===== src/rtl/fetch_unit_pkg.sv =====
// Shared definitions for the instruction fetch stage.
package fetch_unit_pkg;

  localparam int unsigned PC_W         = 32;
  localparam int unsigned IMEM_AW      = 21;
  localparam int unsigned INSTR_W      = 16;
  localparam int unsigned TWO_WORD_BIT = 15;

  // Reset vector: upper PC half lives at word 0, lower half at word 1.
  localparam logic [IMEM_AW-1:0] RESET_VEC_HI_ADDR = 21'd0;
  localparam logic [IMEM_AW-1:0] RESET_VEC_LO_ADDR = 21'd1;

  typedef enum logic [1:0] {
    RST_LO,
    RST_HI,
    FETCH,
    FETCH_IMM
  } fetch_state_t;

endpackage


===== src/rtl/fetch_unit_if_id_reg.sv =====
// IF/ID pipeline register bank. Priority: reset > hold > clear > load.
module if_id_reg
  import fetch_unit_pkg::*;
(
  input  logic               i_clk,
  input  logic               i_reset,
  input  logic               i_hold,
  input  logic               i_clear,
  input  logic               i_load,
  input  logic [INSTR_W-1:0] i_instr,
  input  logic [INSTR_W-1:0] i_imm,
  input  logic [PC_W-1:0]    i_pc,
  input  logic [PC_W-1:0]    i_pc_next,
  output logic               o_valid,
  output logic [INSTR_W-1:0] o_instr,
  output logic [INSTR_W-1:0] o_imm,
  output logic [PC_W-1:0]    o_pc,
  output logic [PC_W-1:0]    o_pc_next
);

  logic               r_valid;
  logic [INSTR_W-1:0] r_instr;
  logic [INSTR_W-1:0] r_imm;
  logic [PC_W-1:0]    r_pc;
  logic [PC_W-1:0]    r_pc_next;

  // Register bank update; clear only drops valid and leaves the payload as-is.
  always_ff @(posedge i_clk) begin
    if (i_reset) begin
      r_valid   <= 1'b0;
      r_instr   <= '0;
      r_imm     <= '0;
      r_pc      <= '0;
      r_pc_next <= '0;
    end else if (i_hold) begin
      r_valid   <= r_valid;
    end else if (i_clear) begin
      r_valid   <= 1'b0;
    end else if (i_load) begin
      r_valid   <= 1'b1;
      r_instr   <= i_instr;
      r_imm     <= i_imm;
      r_pc      <= i_pc;
      r_pc_next <= i_pc_next;
    end
  end

  assign o_valid   = r_valid;
  assign o_instr   = r_instr;
  assign o_imm     = r_imm;
  assign o_pc      = r_pc;
  assign o_pc_next = r_pc_next;

endmodule


===== src/rtl/fetch_unit.sv =====
// Instruction fetch: boots PC from the reset vector, then fetches one- and
// two-word instructions into the IF/ID register.
module fetch_unit
  import fetch_unit_pkg::*;
(
  input  logic               clk,
  input  logic               reset,
  input  logic               stall,
  input  logic               flush,
  input  logic               branch_taken,
  input  logic [PC_W-1:0]    branch_target,
  output logic [IMEM_AW-1:0] imem_addr,
  input  logic [INSTR_W-1:0] imem_data,
  output logic               ifid_valid,
  output logic [INSTR_W-1:0] ifid_instr,
  output logic [INSTR_W-1:0] ifid_imm,
  output logic [PC_W-1:0]    ifid_pc,
  output logic [PC_W-1:0]    ifid_pc_next
);

  fetch_state_t       r_state;
  logic [PC_W-1:0]    r_pc;
  logic [INSTR_W-1:0] r_saved_word;
  logic [PC_W-1:0]    r_saved_pc;

  fetch_state_t       w_state_next;
  logic [PC_W-1:0]    w_pc_next;
  logic [PC_W-1:0]    w_pc_inc;
  logic               w_save;
  logic               w_hold;
  logic               w_clear;
  logic               w_load;
  logic [INSTR_W-1:0] w_ld_instr;
  logic [INSTR_W-1:0] w_ld_imm;
  logic [PC_W-1:0]    w_ld_pc;

  assign w_pc_inc = r_pc + 32'd1;

  // State, PC and saved first-word registers.
  always_ff @(posedge clk) begin
    if (reset) begin
      r_state      <= RST_LO;
      r_pc         <= '0;
      r_saved_word <= '0;
      r_saved_pc   <= '0;
    end else begin
      r_state <= w_state_next;
      r_pc    <= w_pc_next;
      if (w_save) begin
        r_saved_word <= imem_data;
        r_saved_pc   <= r_pc;
      end
    end
  end

  // Next-state, PC and IF/ID control; branch > flush > stall > normal.
  always_comb begin
    w_state_next = r_state;
    w_pc_next    = r_pc;
    w_save       = 1'b0;
    w_hold       = 1'b0;
    w_clear      = 1'b0;
    w_load       = 1'b0;
    w_ld_instr   = imem_data;
    w_ld_imm     = '0;
    w_ld_pc      = r_pc;
    imem_addr    = r_pc[IMEM_AW-1:0];
    case (r_state)
      RST_LO: begin
        imem_addr    = RESET_VEC_HI_ADDR;
        w_pc_next    = {imem_data, r_pc[15:0]};
        w_clear      = 1'b1;
        w_state_next = RST_HI;
      end
      RST_HI: begin
        imem_addr    = RESET_VEC_LO_ADDR;
        w_pc_next    = {r_pc[31:16], imem_data};
        w_clear      = 1'b1;
        w_state_next = FETCH;
      end
      default: begin
        if (branch_taken) begin
          w_pc_next    = branch_target;
          w_clear      = 1'b1;
          w_state_next = FETCH;
        end else if (stall && !flush) begin
          w_hold = 1'b1;
        end else begin
          // Flush still advances fetch; the clear simply overrides the load.
          w_clear   = flush;
          w_pc_next = w_pc_inc;
          if (r_state == FETCH_IMM) begin
            w_ld_instr   = r_saved_word;
            w_ld_imm     = imem_data;
            w_ld_pc      = r_saved_pc;
            w_load       = 1'b1;
            w_state_next = FETCH;
          end else if (imem_data[TWO_WORD_BIT]) begin
            w_save       = 1'b1;
            w_clear      = 1'b1;
            w_state_next = FETCH_IMM;
          end else begin
            w_load = 1'b1;
          end
        end
      end
    endcase
  end

  if_id_reg u_if_id_reg (
    .i_clk     (clk),
    .i_reset   (reset),
    .i_hold    (w_hold),
    .i_clear   (w_clear),
    .i_load    (w_load),
    .i_instr   (w_ld_instr),
    .i_imm     (w_ld_imm),
    .i_pc      (w_ld_pc),
    .i_pc_next (w_pc_inc),
    .o_valid   (ifid_valid),
    .o_instr   (ifid_instr),
    .o_imm     (ifid_imm),
    .o_pc      (ifid_pc),
    .o_pc_next (ifid_pc_next)
  );

endmodule


===== config.mk =====
export PLATFORM = ihp-sg13g2
export DESIGN_NAME = fetch_unit
export DESIGN_NICKNAME = d
export VERILOG_FILES = /design/src/rtl/fetch_unit_pkg.sv /design/src/rtl/fetch_unit_if_id_reg.sv /design/src/rtl/fetch_unit.sv
export SDC_FILE = /design/constraint.sdc
export NUM_CORES = 1
export LEC_CHECK = 0
export BUFFER_PORTS_ARGS = -buffer_cell sg13g2_buf_2
export CAP_MARGIN = 10
export CORE_ASPECT_RATIO = 0.9
export CORE_MARGIN = 30
export CORE_UTILIZATION = 62
export DETAILED_ROUTE_END_ITERATION = 16
export GPL_ROUTABILITY_DRIVEN = 0
export GPL_TIMING_DRIVEN = 0
export PLACE_DENSITY = 0.95
export SLEW_MARGIN = 20
export SYNTH_ARGS = -nofsm -noshare
export SYNTH_HDL_FRONTEND = slang
export SYNTH_SLANG_ARGS = --single-unit

===== constraint.sdc =====
create_clock -name clk -period 2.7 [get_ports clk]
set_input_delay 0.135 -clock clk [delete_from_list [all_inputs] [get_ports clk]]
set_output_delay 0.135 -clock clk [all_outputs]
set_load 0.05 [all_outputs]

==> results.ini, run 1 <==
[critical_path]
crit_required_ps=2940
worstSetupPathType=in2reg
timing.critical_path.buf_inv=8
critPathCaptureType=flip-flop
start_kind=primary input
critPathTopFamily=buffers and inverters
worst_path_max_delay_cell=dlygate4sd3_1
slowest_delay_ps=370
crit_fanout=8
cp_cell_sequence=dlygate4sd3_1, buf_2, buf_1, nand2b_1, buf_2, nor4_2, buf_1, buf_1, buf_1, buf_1, nor2_1, nor3_1
critPathMostFrequentCell=buf_1
cp.arrival_ps=2590

[clock_tree]
path_clk_slew_ps=30
clock-root-buffer=buf_8
cts_buffers=49
cts_max_level=5
post-cts-setup-buffers=0
cts.sink_count=179
ctsResizeCount=0
clk_path_buf_depth=3
cts_tree=done
clock_latency_ps=390

[final_layout]
area_growth_pct=29.88
drive_gt1_frac=0.1650
final_nets=1672
final_util=0.8158
antennaDiodeCount=0
final_common_cell=buf_2
final_cell_mix=buf_2 (201), dfrbpq_1 (179), tiehi (179), buf_1 (177), nor2_1 (160)

[power_and_ir_drop]
pwr-share-seq=0.522
ir_drop_v=0.005968
p_total_uw=7114
pwr-share-comb=0.099
swShare=0.1988
p_per_area_nw_per_um2=309.3
p_clk_frac=0.380
p_int_uw=5699
total_leakage_power_uw=0.5034
p_switching_uw=1414

[routing]
first_pass_iters=5
routed_wl_um=56610
metal2_length_um=24800
first_iter_violations=1186
detail-route-antenna-nets=0
post_drt_wl_per_cell_um=34.73
metal3_length_um=22970
viasPerCell=6.612
drcViolationCount=0
wl_metal4_um=8347
via_count=10777

[yosys]
syn-instance-count=1114
synthFlopType=dfrbpq_1
synthMuxAreaShare=0.05748
yosysTopAreaCell=dfrbpq_1
ys_ff_latch=179
synth_area_per_cell_um2=15.90
ys_seq_area_frac=0.4952
synth_compound_area_frac=0.1208
synth-simple-area-share=0.2379
synthXorXnorAreaFrac=0.02295
synth.top_cell.area_share=0.4952
synth_cell_types=35
synthTopCellsByArea=dfrbpq_1 (50%), nor2_1 (6.6%), mux2_1 (5.6%)
synth_comb_area_leader=simple AND/OR/NAND/NOR gates
syn_area_um2=17710
yosys_warnings=1

[sta]
setup_ws_ps=345.4
finalHoldViolations=0
fmax_ghz=0.4247
tightest_slew_ps=437.3
finClkSkew_ps=16.27
rsz0062_at_grt=no
drv_fanout=1
slew_headroom=0.8256
setup_viol=0
post-route-period-util=0.8721
min_period_ps=2355
slew_violations=0
fin_tns_setup_ps=0

[run_status]
violations=fanout limit
status=complete, but fails checks

[global_route]
grt_overflow=0
antenna_found_initial=0
grt_pass1_vias=10315
grt_first_pass_wirelength_um=81760
gr-usage-all-layers=0.1391
grt_max_degree=17

[die]
tapCellCount=0
die_height_um=220.3
num_io_pins=171
core_area_um2=28200
fp.dieW_um=238.2
start_util=0.6281
rows=42
die-area_um2=52480

[placed_design]
portBuffers=168
dp.final_hpwl_um=41540
dpl_worst_slack_ps=588.9

[hold_path]
worstHoldPathType=in2reg

[flow_run]
max_cap_violations=0

[worst paths after layout]
check                               startpoint  slack [ps]  cells after the start                  endpoint
worst min register to register  r_saved_pc[13]         300                      2            r_saved_pc[13]
worst min-delay path              imem_data[1]          40                      3           r_saved_word[1]
worst max-delay path              branch_taken         350                     12  u_if_id_reg.o_pc_next[5]
worst max register to register      r_state[0]         370                     10  u_if_id_reg.o_pc_next[5]
[per-layer routing]
metal | global-route usage | share of wire | vias up
Metal3 | 0.2020 | 0.41 | 981
Metal4 | 0.03899 | 0.15 | 72
Metal1 | - | - | 4791
Metal5 | 0.0009750 | 0.0086 | -
Metal2 | 0.3351 | 0.44 | 4933
[cells by family (layout without fill, tap and decap cells)]
family                    after synthesis  after routing
xor gates and xnor gates               28             28
DFF                                   179            179
other                                   1            179
and+or+nand+nor                       499            499
buffers and inverters                 134            472
AOI/OAI and AO/OA                     217            217
muxes                                  56             56
[flip-flops by register name, indices dropped and copies added (netlist names)]
| register | cells |
|---|---|
| u_if_id_reg.o_valid | 1 |
| u_if_id_reg.o_pc | 32 |
| r_state | 2 |
| u_if_id_reg.o_imm | 16 |
| u_if_id_reg.o_pc_next | 32 |
| r_saved_word | 16 |
| u_if_id_reg.o_instr | 16 |
| r_pc | 32 |
| r_saved_pc | 32 |
[through the flow]
step                hold WS [ps]  cells  cell area (um^2)
finish                     35.71   1630             23000
global route               8.185   1630             23000
CTS                        8.467   1629             22990
detailed placement         291.5   1555             21220
global placement           285.0   1460             20530
floorplan                  240.8   1292             19000
[synth_stat cells, types with 3 or more instances]
library cell / number
buf_2: 33
buf_4: 3
nor3_1: 65
o21ai_1: 52
buf_8: 5
and2_1: 36
nor4_1: 8
a21oi_1: 98
nand2_1: 126
or4_1: 6
xnor2_1: 12
a21o_1: 12
nor4_2: 6
mux2_1: 55
buf_1: 82
nor2_1: 160
a22oi_1: 47
nand2b_1: 16
and3_1: 4
nor2b_1: 9
xor2_1: 16
nand3_1: 34
nand4_1: 20
a221oi_1: 8
inv_1: 10
dfrbpq_1: 179
nand3b_1: 4
[layout make-up]
type                            instances  area (um^2)
Clock inverter                         13        70.76
Fill cell                            1013         5193
Inverter                               10        54.43
Tie cell                              179         1299
Clock buffer                           49         1504
Multi-Input combinational cell        800         7778
Timing Repair Buffer                  276         2426
Sequential cell                       179         8769
Buffer                                124         1101
[worst register-to-register path: cells and delay by family, from the launching register on]
| kind | cells | stage delay [ps] |
|---|---|---|
| buffers and inverters | 6 | 1290 |
| DFF | 1 | 170 |
| and+or+nand+nor | 4 | 730 |
[what timing repair did]
item                                    CTS  global route
endpoints found under the setup margin    0             0
hold endpoints to repair                 18             1
hold buffers                             12             1
[power groups by stage]
stage	Combinational, uW	Clock (uW)	Sequential (uW)
2_1_floorplan	370	0	3770
3_3_place_gp	583	0	3740
3_5_place_dp	640	0	3740
4_1_cts	666	2670	3710
5_1_grt	737	2790	3710
6_report	702	2700	3710
Power figures use the tool's default switching activity.
==> run 2, diff against run 1 <==
Settings changed: PLACE_DENSITY 0.95 to 0.88.
==> run 2 against run 1 <==
The flow still finishes with violations (fanout limit). Non-clock buffer count is 4 higher. Clock skew is 7.1 ps lower. Setup slack better by 120 ps. Maximum frequency is 5.2% higher. Critical path depth stayed put. Register-to-register slack better by 90 ps. Cell count is 0.25% higher. Clock-buffer cell count stayed put. Sequential share of layout area is 0.11 points lower. Combinational power is 0.7% lower.
==> results.ini, run 2 (same netlist as run 1, synthesis figures left out) <==
[run_status]
violations=fanout limit
status=complete, but fails checks

[clock_tree]
path_clk_slew_ps=30  ; about the same
post-cts-setup-buffers=0  ; unchanged
clock-root-buffer=buf_8
cts_max_level=5  ; unchanged
clk_path_buf_depth=3  ; unchanged
cts_tree=done
cts.sink_count=179  ; unchanged
cts_buffers=49  ; unchanged
clock_latency_ps=380  ; about the same
ctsResizeCount=0  ; unchanged

[flow_run]
max_cap_violations=0  ; unchanged

[global_route]
grt_overflow=0  ; unchanged
antenna_found_initial=0  ; unchanged
grt_pass1_vias=10058  ; -2.5%
grt_max_degree=17  ; unchanged
gr-usage-all-layers=0.1374  ; -0.001748
grt_first_pass_wirelength_um=80440  ; -1.6%

[routing]
via_count=10586  ; -1.8%
drcViolationCount=0  ; unchanged
post_drt_wl_per_cell_um=33.93  ; -2.3%
first_pass_iters=5  ; unchanged
metal2_length_um=25050  ; +0.98%
metal3_length_um=22620  ; -1.5%
routed.top_layer=Metal5
viasPerCell=6.479  ; -2.0%
detail-route-antenna-nets=0  ; unchanged
routed_wl_um=55440  ; -2.1%
first_iter_violations=1116  ; -5.9%
wl_metal4_um=7210  ; -14%

[placed_design]
dp.final_hpwl_um=42110  ; +1.4%
portBuffers=168  ; unchanged

[final_layout]
drive_gt1_frac=0.1646  ; -0.0004040
area_growth_pct=30.25
final_common_cell=buf_2
layout.area.seq_um2=8769  ; unchanged
multiInputGateArea_um2=7778  ; unchanged
fillers=1090  ; +7.6%
final_cell_mix=buf_2 (201), dfrbpq_1 (179), tiehi (179), buf_1 (177), nor2_1 (160)
antennaDiodeCount=0  ; unchanged
final_nets=1676  ; +0.24%

[sta]
fin_tns_setup_ps=0  ; unchanged
tightest_slew_ps=386.9  ; -50.46 ps
drv_fanout=1  ; unchanged
min_period_ps=2238  ; -116.3 ps
whs_ps=40.53  ; +4.820 ps
fmax_ghz=0.4468  ; +5.2%
setup_viol=0  ; unchanged
rsz0062_at_grt=no
slew_headroom=0.8457  ; +0.02012
post-route-period-util=0.8290  ; -0.04306
finalHoldViolations=0  ; unchanged
slew_violations=0  ; unchanged
finClkSkew_ps=9.204  ; -7.066 ps

[critical_path]
worstSetupPathType=reg2reg
crit_fanout=8  ; unchanged
cp.arrival_ps=2470  ; -120 ps
start_kind=flip-flop
critPathCaptureType=flip-flop
crit_required_ps=2940  ; about the same

[power_and_ir_drop]
swShare=0.1962  ; -0.002611
p_switching_uw=1392  ; -1.6%
p_int_uw=5702  ; about the same
pwr-share-seq=0.523  ; about the same
p_per_area_nw_per_um2=307.5  ; -0.56%
pwr-share-comb=0.098  ; about the same
ir_drop_v=0.008956  ; +50%
total_leakage_power_uw=0.4856  ; -3.5%
p_clk_frac=0.379  ; about the same

[die]
fp.dieW_um=238.2  ; unchanged
rows=42  ; unchanged
start_util=0.6281  ; unchanged
die_height_um=220.3  ; unchanged
num_io_pins=171  ; unchanged
core_area_um2=28200  ; unchanged
die-area_um2=52480  ; unchanged
tapCellCount=0  ; unchanged

[hold_path]
worstHoldPathType=in2reg

[run 2: power by group through the flow]
stage / clock network [uW] / logic (uW) / registers [uW]
detailed placement: 0 / 640 / 3740
floorplan: 0 / 370 / 3770
global route: 2800 / 737 / 3710
finish: 2690 / 697 / 3710
global placement: 0 / 585 / 3740
CTS: 2670 / 663 / 3710
[run 2: area by class of cell]
type	instances	share of cell area
plain buffers	124	0.04774
clock buffers	49	0.06520
clock inverters	13	0.003067
inverters	10	0.002360
multi-input cells	800	0.3372
flip-flops and latches	179	0.3801
tie cells	179	0.05632
repair buffers	280	0.1080
[run 2: metal layers]
metal | track usage | vias up
Metal4 | 0.02806 | 69
Metal3 | 0.2013 | 890
Metal1 | - | 4808
Metal2 | 0.3373 | 4819
Metal5 | 0.002145 | -
[run 2: what timing repair did]
action,in CTS,in global routing
hold endpoints to repair,20,0
hold buffers,17,0
endpoints found under the setup margin,0,0
[run 2: critical path, stage by stage, from the launching register on]
cell and delay (ps):
dfrbpq_1 180, buf_1 140, buf_1 190, nor2b_1 160, nand3_1 100, buf_1 150, buf_2 140, buf_1 220
nor2_2 240, buf_2 150, buf_1 190, a22oi_1 140, nor2_1 110
[run 2: stage by stage]
stage          power (uW)  std cells  setup slack [ps]  area, um^2    util
2_1_floorplan        4143       1292              1336       19000       -
3_3_place_gp         4321       1460              1039       20530  0.7280
3_5_place_dp         4380       1555             615.4       21220  0.7524
4_1_cts              7045       1634             578.4       23070  0.8181
5_1_grt              7249       1634             386.8       23070  0.8181
6_report             7094       1634             461.7       23070  0.8181
[run 2: worst paths after layout]
kind                                        start                     to  slack [ps]  depth (start not counted)
worst max-delay path                   r_state[1]  u_if_id_reg.o_imm[11]         460                         12
worst max register to register         r_state[1]  u_if_id_reg.o_imm[11]         460                         12
worst min-delay path            branch_target[14]               r_pc[14]          40                          3
worst min register to register     r_saved_pc[15]         r_saved_pc[15]         300                          2
==> run 3, diff against run 2 <==
Settings changed: ABC_AREA set to 1, CORE_UTILIZATION 62 to 56, PLACE_DENSITY 0.88 to 0.82.
Clock period 2.7 ns to 2.29 ns, I/O delays scaled along.
==> run 3 against run 2 <==
The flow finishes with violations (fanout limit, setup timing). Clock power rose by 17%. Die area fell by 0.11%. Synthesized area fell by 9.8%. Clock-buffer cell count did not move. Hold slack got worse by 15 ps. Wire length fell by 12%. Global-route usage fell by 1.9 points. Cell area fell by 6.2%. Sequential share of layout area rose by 2.5 points. Setup slack got worse by 800 ps. Combinational power rose by 9.8%. Critical path depth rose by 9. Critical endpoint is now r_pc[28]. Largest cell class unchanged.
==> results.ini, run 3 <==
[run_status]
status=complete, but fails checks
violations=fanout limit, setup timing

[yosys]
synth.top_cell.area_share=0.5490  ; +0.05386
synthFlopType=dfrbpq_1
synth_area_per_cell_um2=15.74  ; -1.0%
synthTopCellsByArea=dfrbpq_1 (55%), a21oi_1 (11%), o21ai_1 (7.9%)
synth_commonest_cells=a21oi_1 (189), dfrbpq_1 (179), inv_1 (145)
ys_ff_latch=179  ; unchanged
syn-instance-count=1015  ; -8.9%
yosysMostFrequentCell=a21oi_1
yosysTopAreaCell=dfrbpq_1
synth_cell_types=25  ; -29%
yosys_warnings=1  ; unchanged
ys_seq_area_frac=0.5490  ; +0.05386
syn_area_um2=15970  ; -9.8%

[sta]
drv_fanout=1  ; unchanged
setup_ws_ps=-337.8  ; -799.5 ps
whs_ps=25.11  ; -15.42 ps
slew_violations=0  ; unchanged
setup_viol=19  ; +19
min_period_ps=2628  ; +389.5 ps
slew_headroom=0.8711  ; +0.02541
fin_tns_setup_ps=-4424  ; -4424 ps
post-route-period-util=1.148  ; +0.3185
tightest_slew_ps=323.2  ; -63.70 ps
rsz0062_at_grt=yes
fmax_ghz=0.3805  ; -15%
finalHoldViolations=0  ; unchanged
finClkSkew_ps=6.985  ; -2.219 ps

[clock_tree]
path_clk_slew_ps=30  ; about the same
cts.sink_count=179  ; unchanged
clock-root-buffer=buf_8
cts_buffers=49  ; unchanged
clock_latency_ps=380  ; about the same
cts_max_level=5  ; unchanged
cts_tree=done
clk_path_buf_depth=3  ; unchanged

[critical_path]
cp.arrival_ps=2880  ; +410 ps
crit_fanout=4  ; -4
start_kind=flip-flop
critPathCaptureType=flip-flop
worstSetupPathType=reg2reg
crit_required_ps=2540  ; -400 ps

[placed_design]
portBuffers=169  ; +0.60%
placed_cell_area_um2=19360  ; -8.7%
dp.final_hpwl_um=36890  ; -12%

[routing]
via_count=9584  ; -9.5%
first_pass_iters=5  ; unchanged
wl_metal4_um=4530  ; -37%
first_iter_violations=889  ; -20%
post_drt_wl_per_cell_um=31.28  ; -7.8%
detail-route-antenna-nets=0  ; unchanged
routed_wl_um=48640  ; -12%
routed.top_layer=Metal5
metal3_length_um=20450  ; -9.6%
viasPerCell=6.163  ; -4.9%
drcViolationCount=0  ; unchanged
metal2_length_um=23500  ; -6.2%

[final_layout]
final_cell_mix=buf_2 (192), a21oi_1 (180), tiehi (179), dfrbpq_1 (177), buf_1 (174)
antennaDiodeCount=0  ; unchanged
final_common_cell=buf_2
final_nets=1597  ; -4.7%
final_util=0.7673  ; -0.05084
drive_gt1_frac=0.1833  ; +0.01865
area_growth_pct=35.45
post-route-cell-area_um2=21630  ; -6.2%

[global_route]
grt_pass1_vias=9052  ; -10%
grt_max_degree=17  ; unchanged
grt_first_pass_wirelength_um=69620  ; -13%
gr-usage-all-layers=0.1187  ; -0.01868
grt_overflow=0  ; unchanged
antenna_found_initial=0  ; unchanged

[power_and_ir_drop]
p_total_uw=8383  ; +18%
p_per_area_nw_per_um2=387.5  ; +26%
ir_drop_v=0.03165  ; +250%
total_leakage_power_uw=0.5662  ; +17%

[die]
fp.dieW_um=238.0  ; about the same
num_io_pins=171  ; unchanged
rows=42  ; unchanged
core_area_um2=28200  ; unchanged
die_height_um=220.2  ; about the same
die-area_um2=52420  ; -0.11%
start_util=0.5665  ; -0.06165
tapCellCount=0  ; unchanged

[flow_run]
max_cap_violations=0  ; unchanged

[hold_path]
worstHoldPathType=in2reg

[run 3: layer usage]
layer	global-route usage	up-vias
Metal5	0	-
Metal1	-	4479
Metal2	0.3015	4440
Metal4	0.01027	24
Metal3	0.1788	641
[run 3: worst max-delay path, cell delays in order (launching register included)]
cell and delay, ps:
dfrbpq_1 190, buf_8 90, inv_8 20, nor3_2 110, nand4_1 190, nor3_2 130, nand4_1 130, buf_4 110
nor3_2 80, buf_1 90, nand4_1 160, nor3_2 130, nand3_1 110, buf_4 100, nor3_2 120, nand4_1 120
buf_2 120, buf_1 100, nor2_2 90, xor2_1 150, nand2_1 80, a21oi_2 70
[run 3: area by class of cell]
| type | count | area, um^2 |
|---|---|---|
| timing repair buffer | 303 | 2742 |
| fill | 1153 | 6561 |
| inverter | 145 | 812.9 |
| sequential | 179 | 8773 |
| tie | 179 | 1299 |
| clock inverter | 13 | 70.76 |
| clock buffer | 49 | 1504 |
| buffer | 90 | 714.9 |
| multi-input combinational | 597 | 5719 |
[run 3: cells by family after synthesis]
kind of cell	synth area share
buffers and inverters	0.09747
AOI/OAI and AO/OA	0.2497
xor gates and xnor gates	0.01454
and+or+nand+nor	0.08884
DFF	0.5490
other	0.0004544
[run 3: what timing repair did]
| action | CTS | global route |
|---|---|---|
| setup endpoints to repair | 63 | 64 |
| resized for setup | 17 | 32 |
| setup buffers | 30 | 18 |
| pin swaps | 14 | 22 |
| hold buffers | 18 | 0 |
| endpoints found under the hold margin | 21 | 0 |
[run 3: worst paths after layout]
check	slack, ps	depth (start not counted)	end	start
worst max-delay path	-340	21	r_pc[28]	r_pc[2]
worst min-delay path	30	4	r_state[0]	branch_taken
worst max register to register	-340	21	r_pc[28]	r_pc[2]
worst min register to register	290	2	r_saved_word[2]	r_saved_word[2]
[run 3: per-stage QoR]
step                std cells  setup WS (ps)
floorplan                1193         -338.1
global placement         1362         -762.2
detailed placement       1440         -981.2
CTS                      1550         -302.2
global route             1555         -485.2
finish                   1555         -337.8
[run 3: power breakdown]
group | switching, uW | internal (uW)
Sequential | 70.5 | 4410
Clock | 1050 | 2090
Combinational | 527 | 238
Total | 1650 | 6730
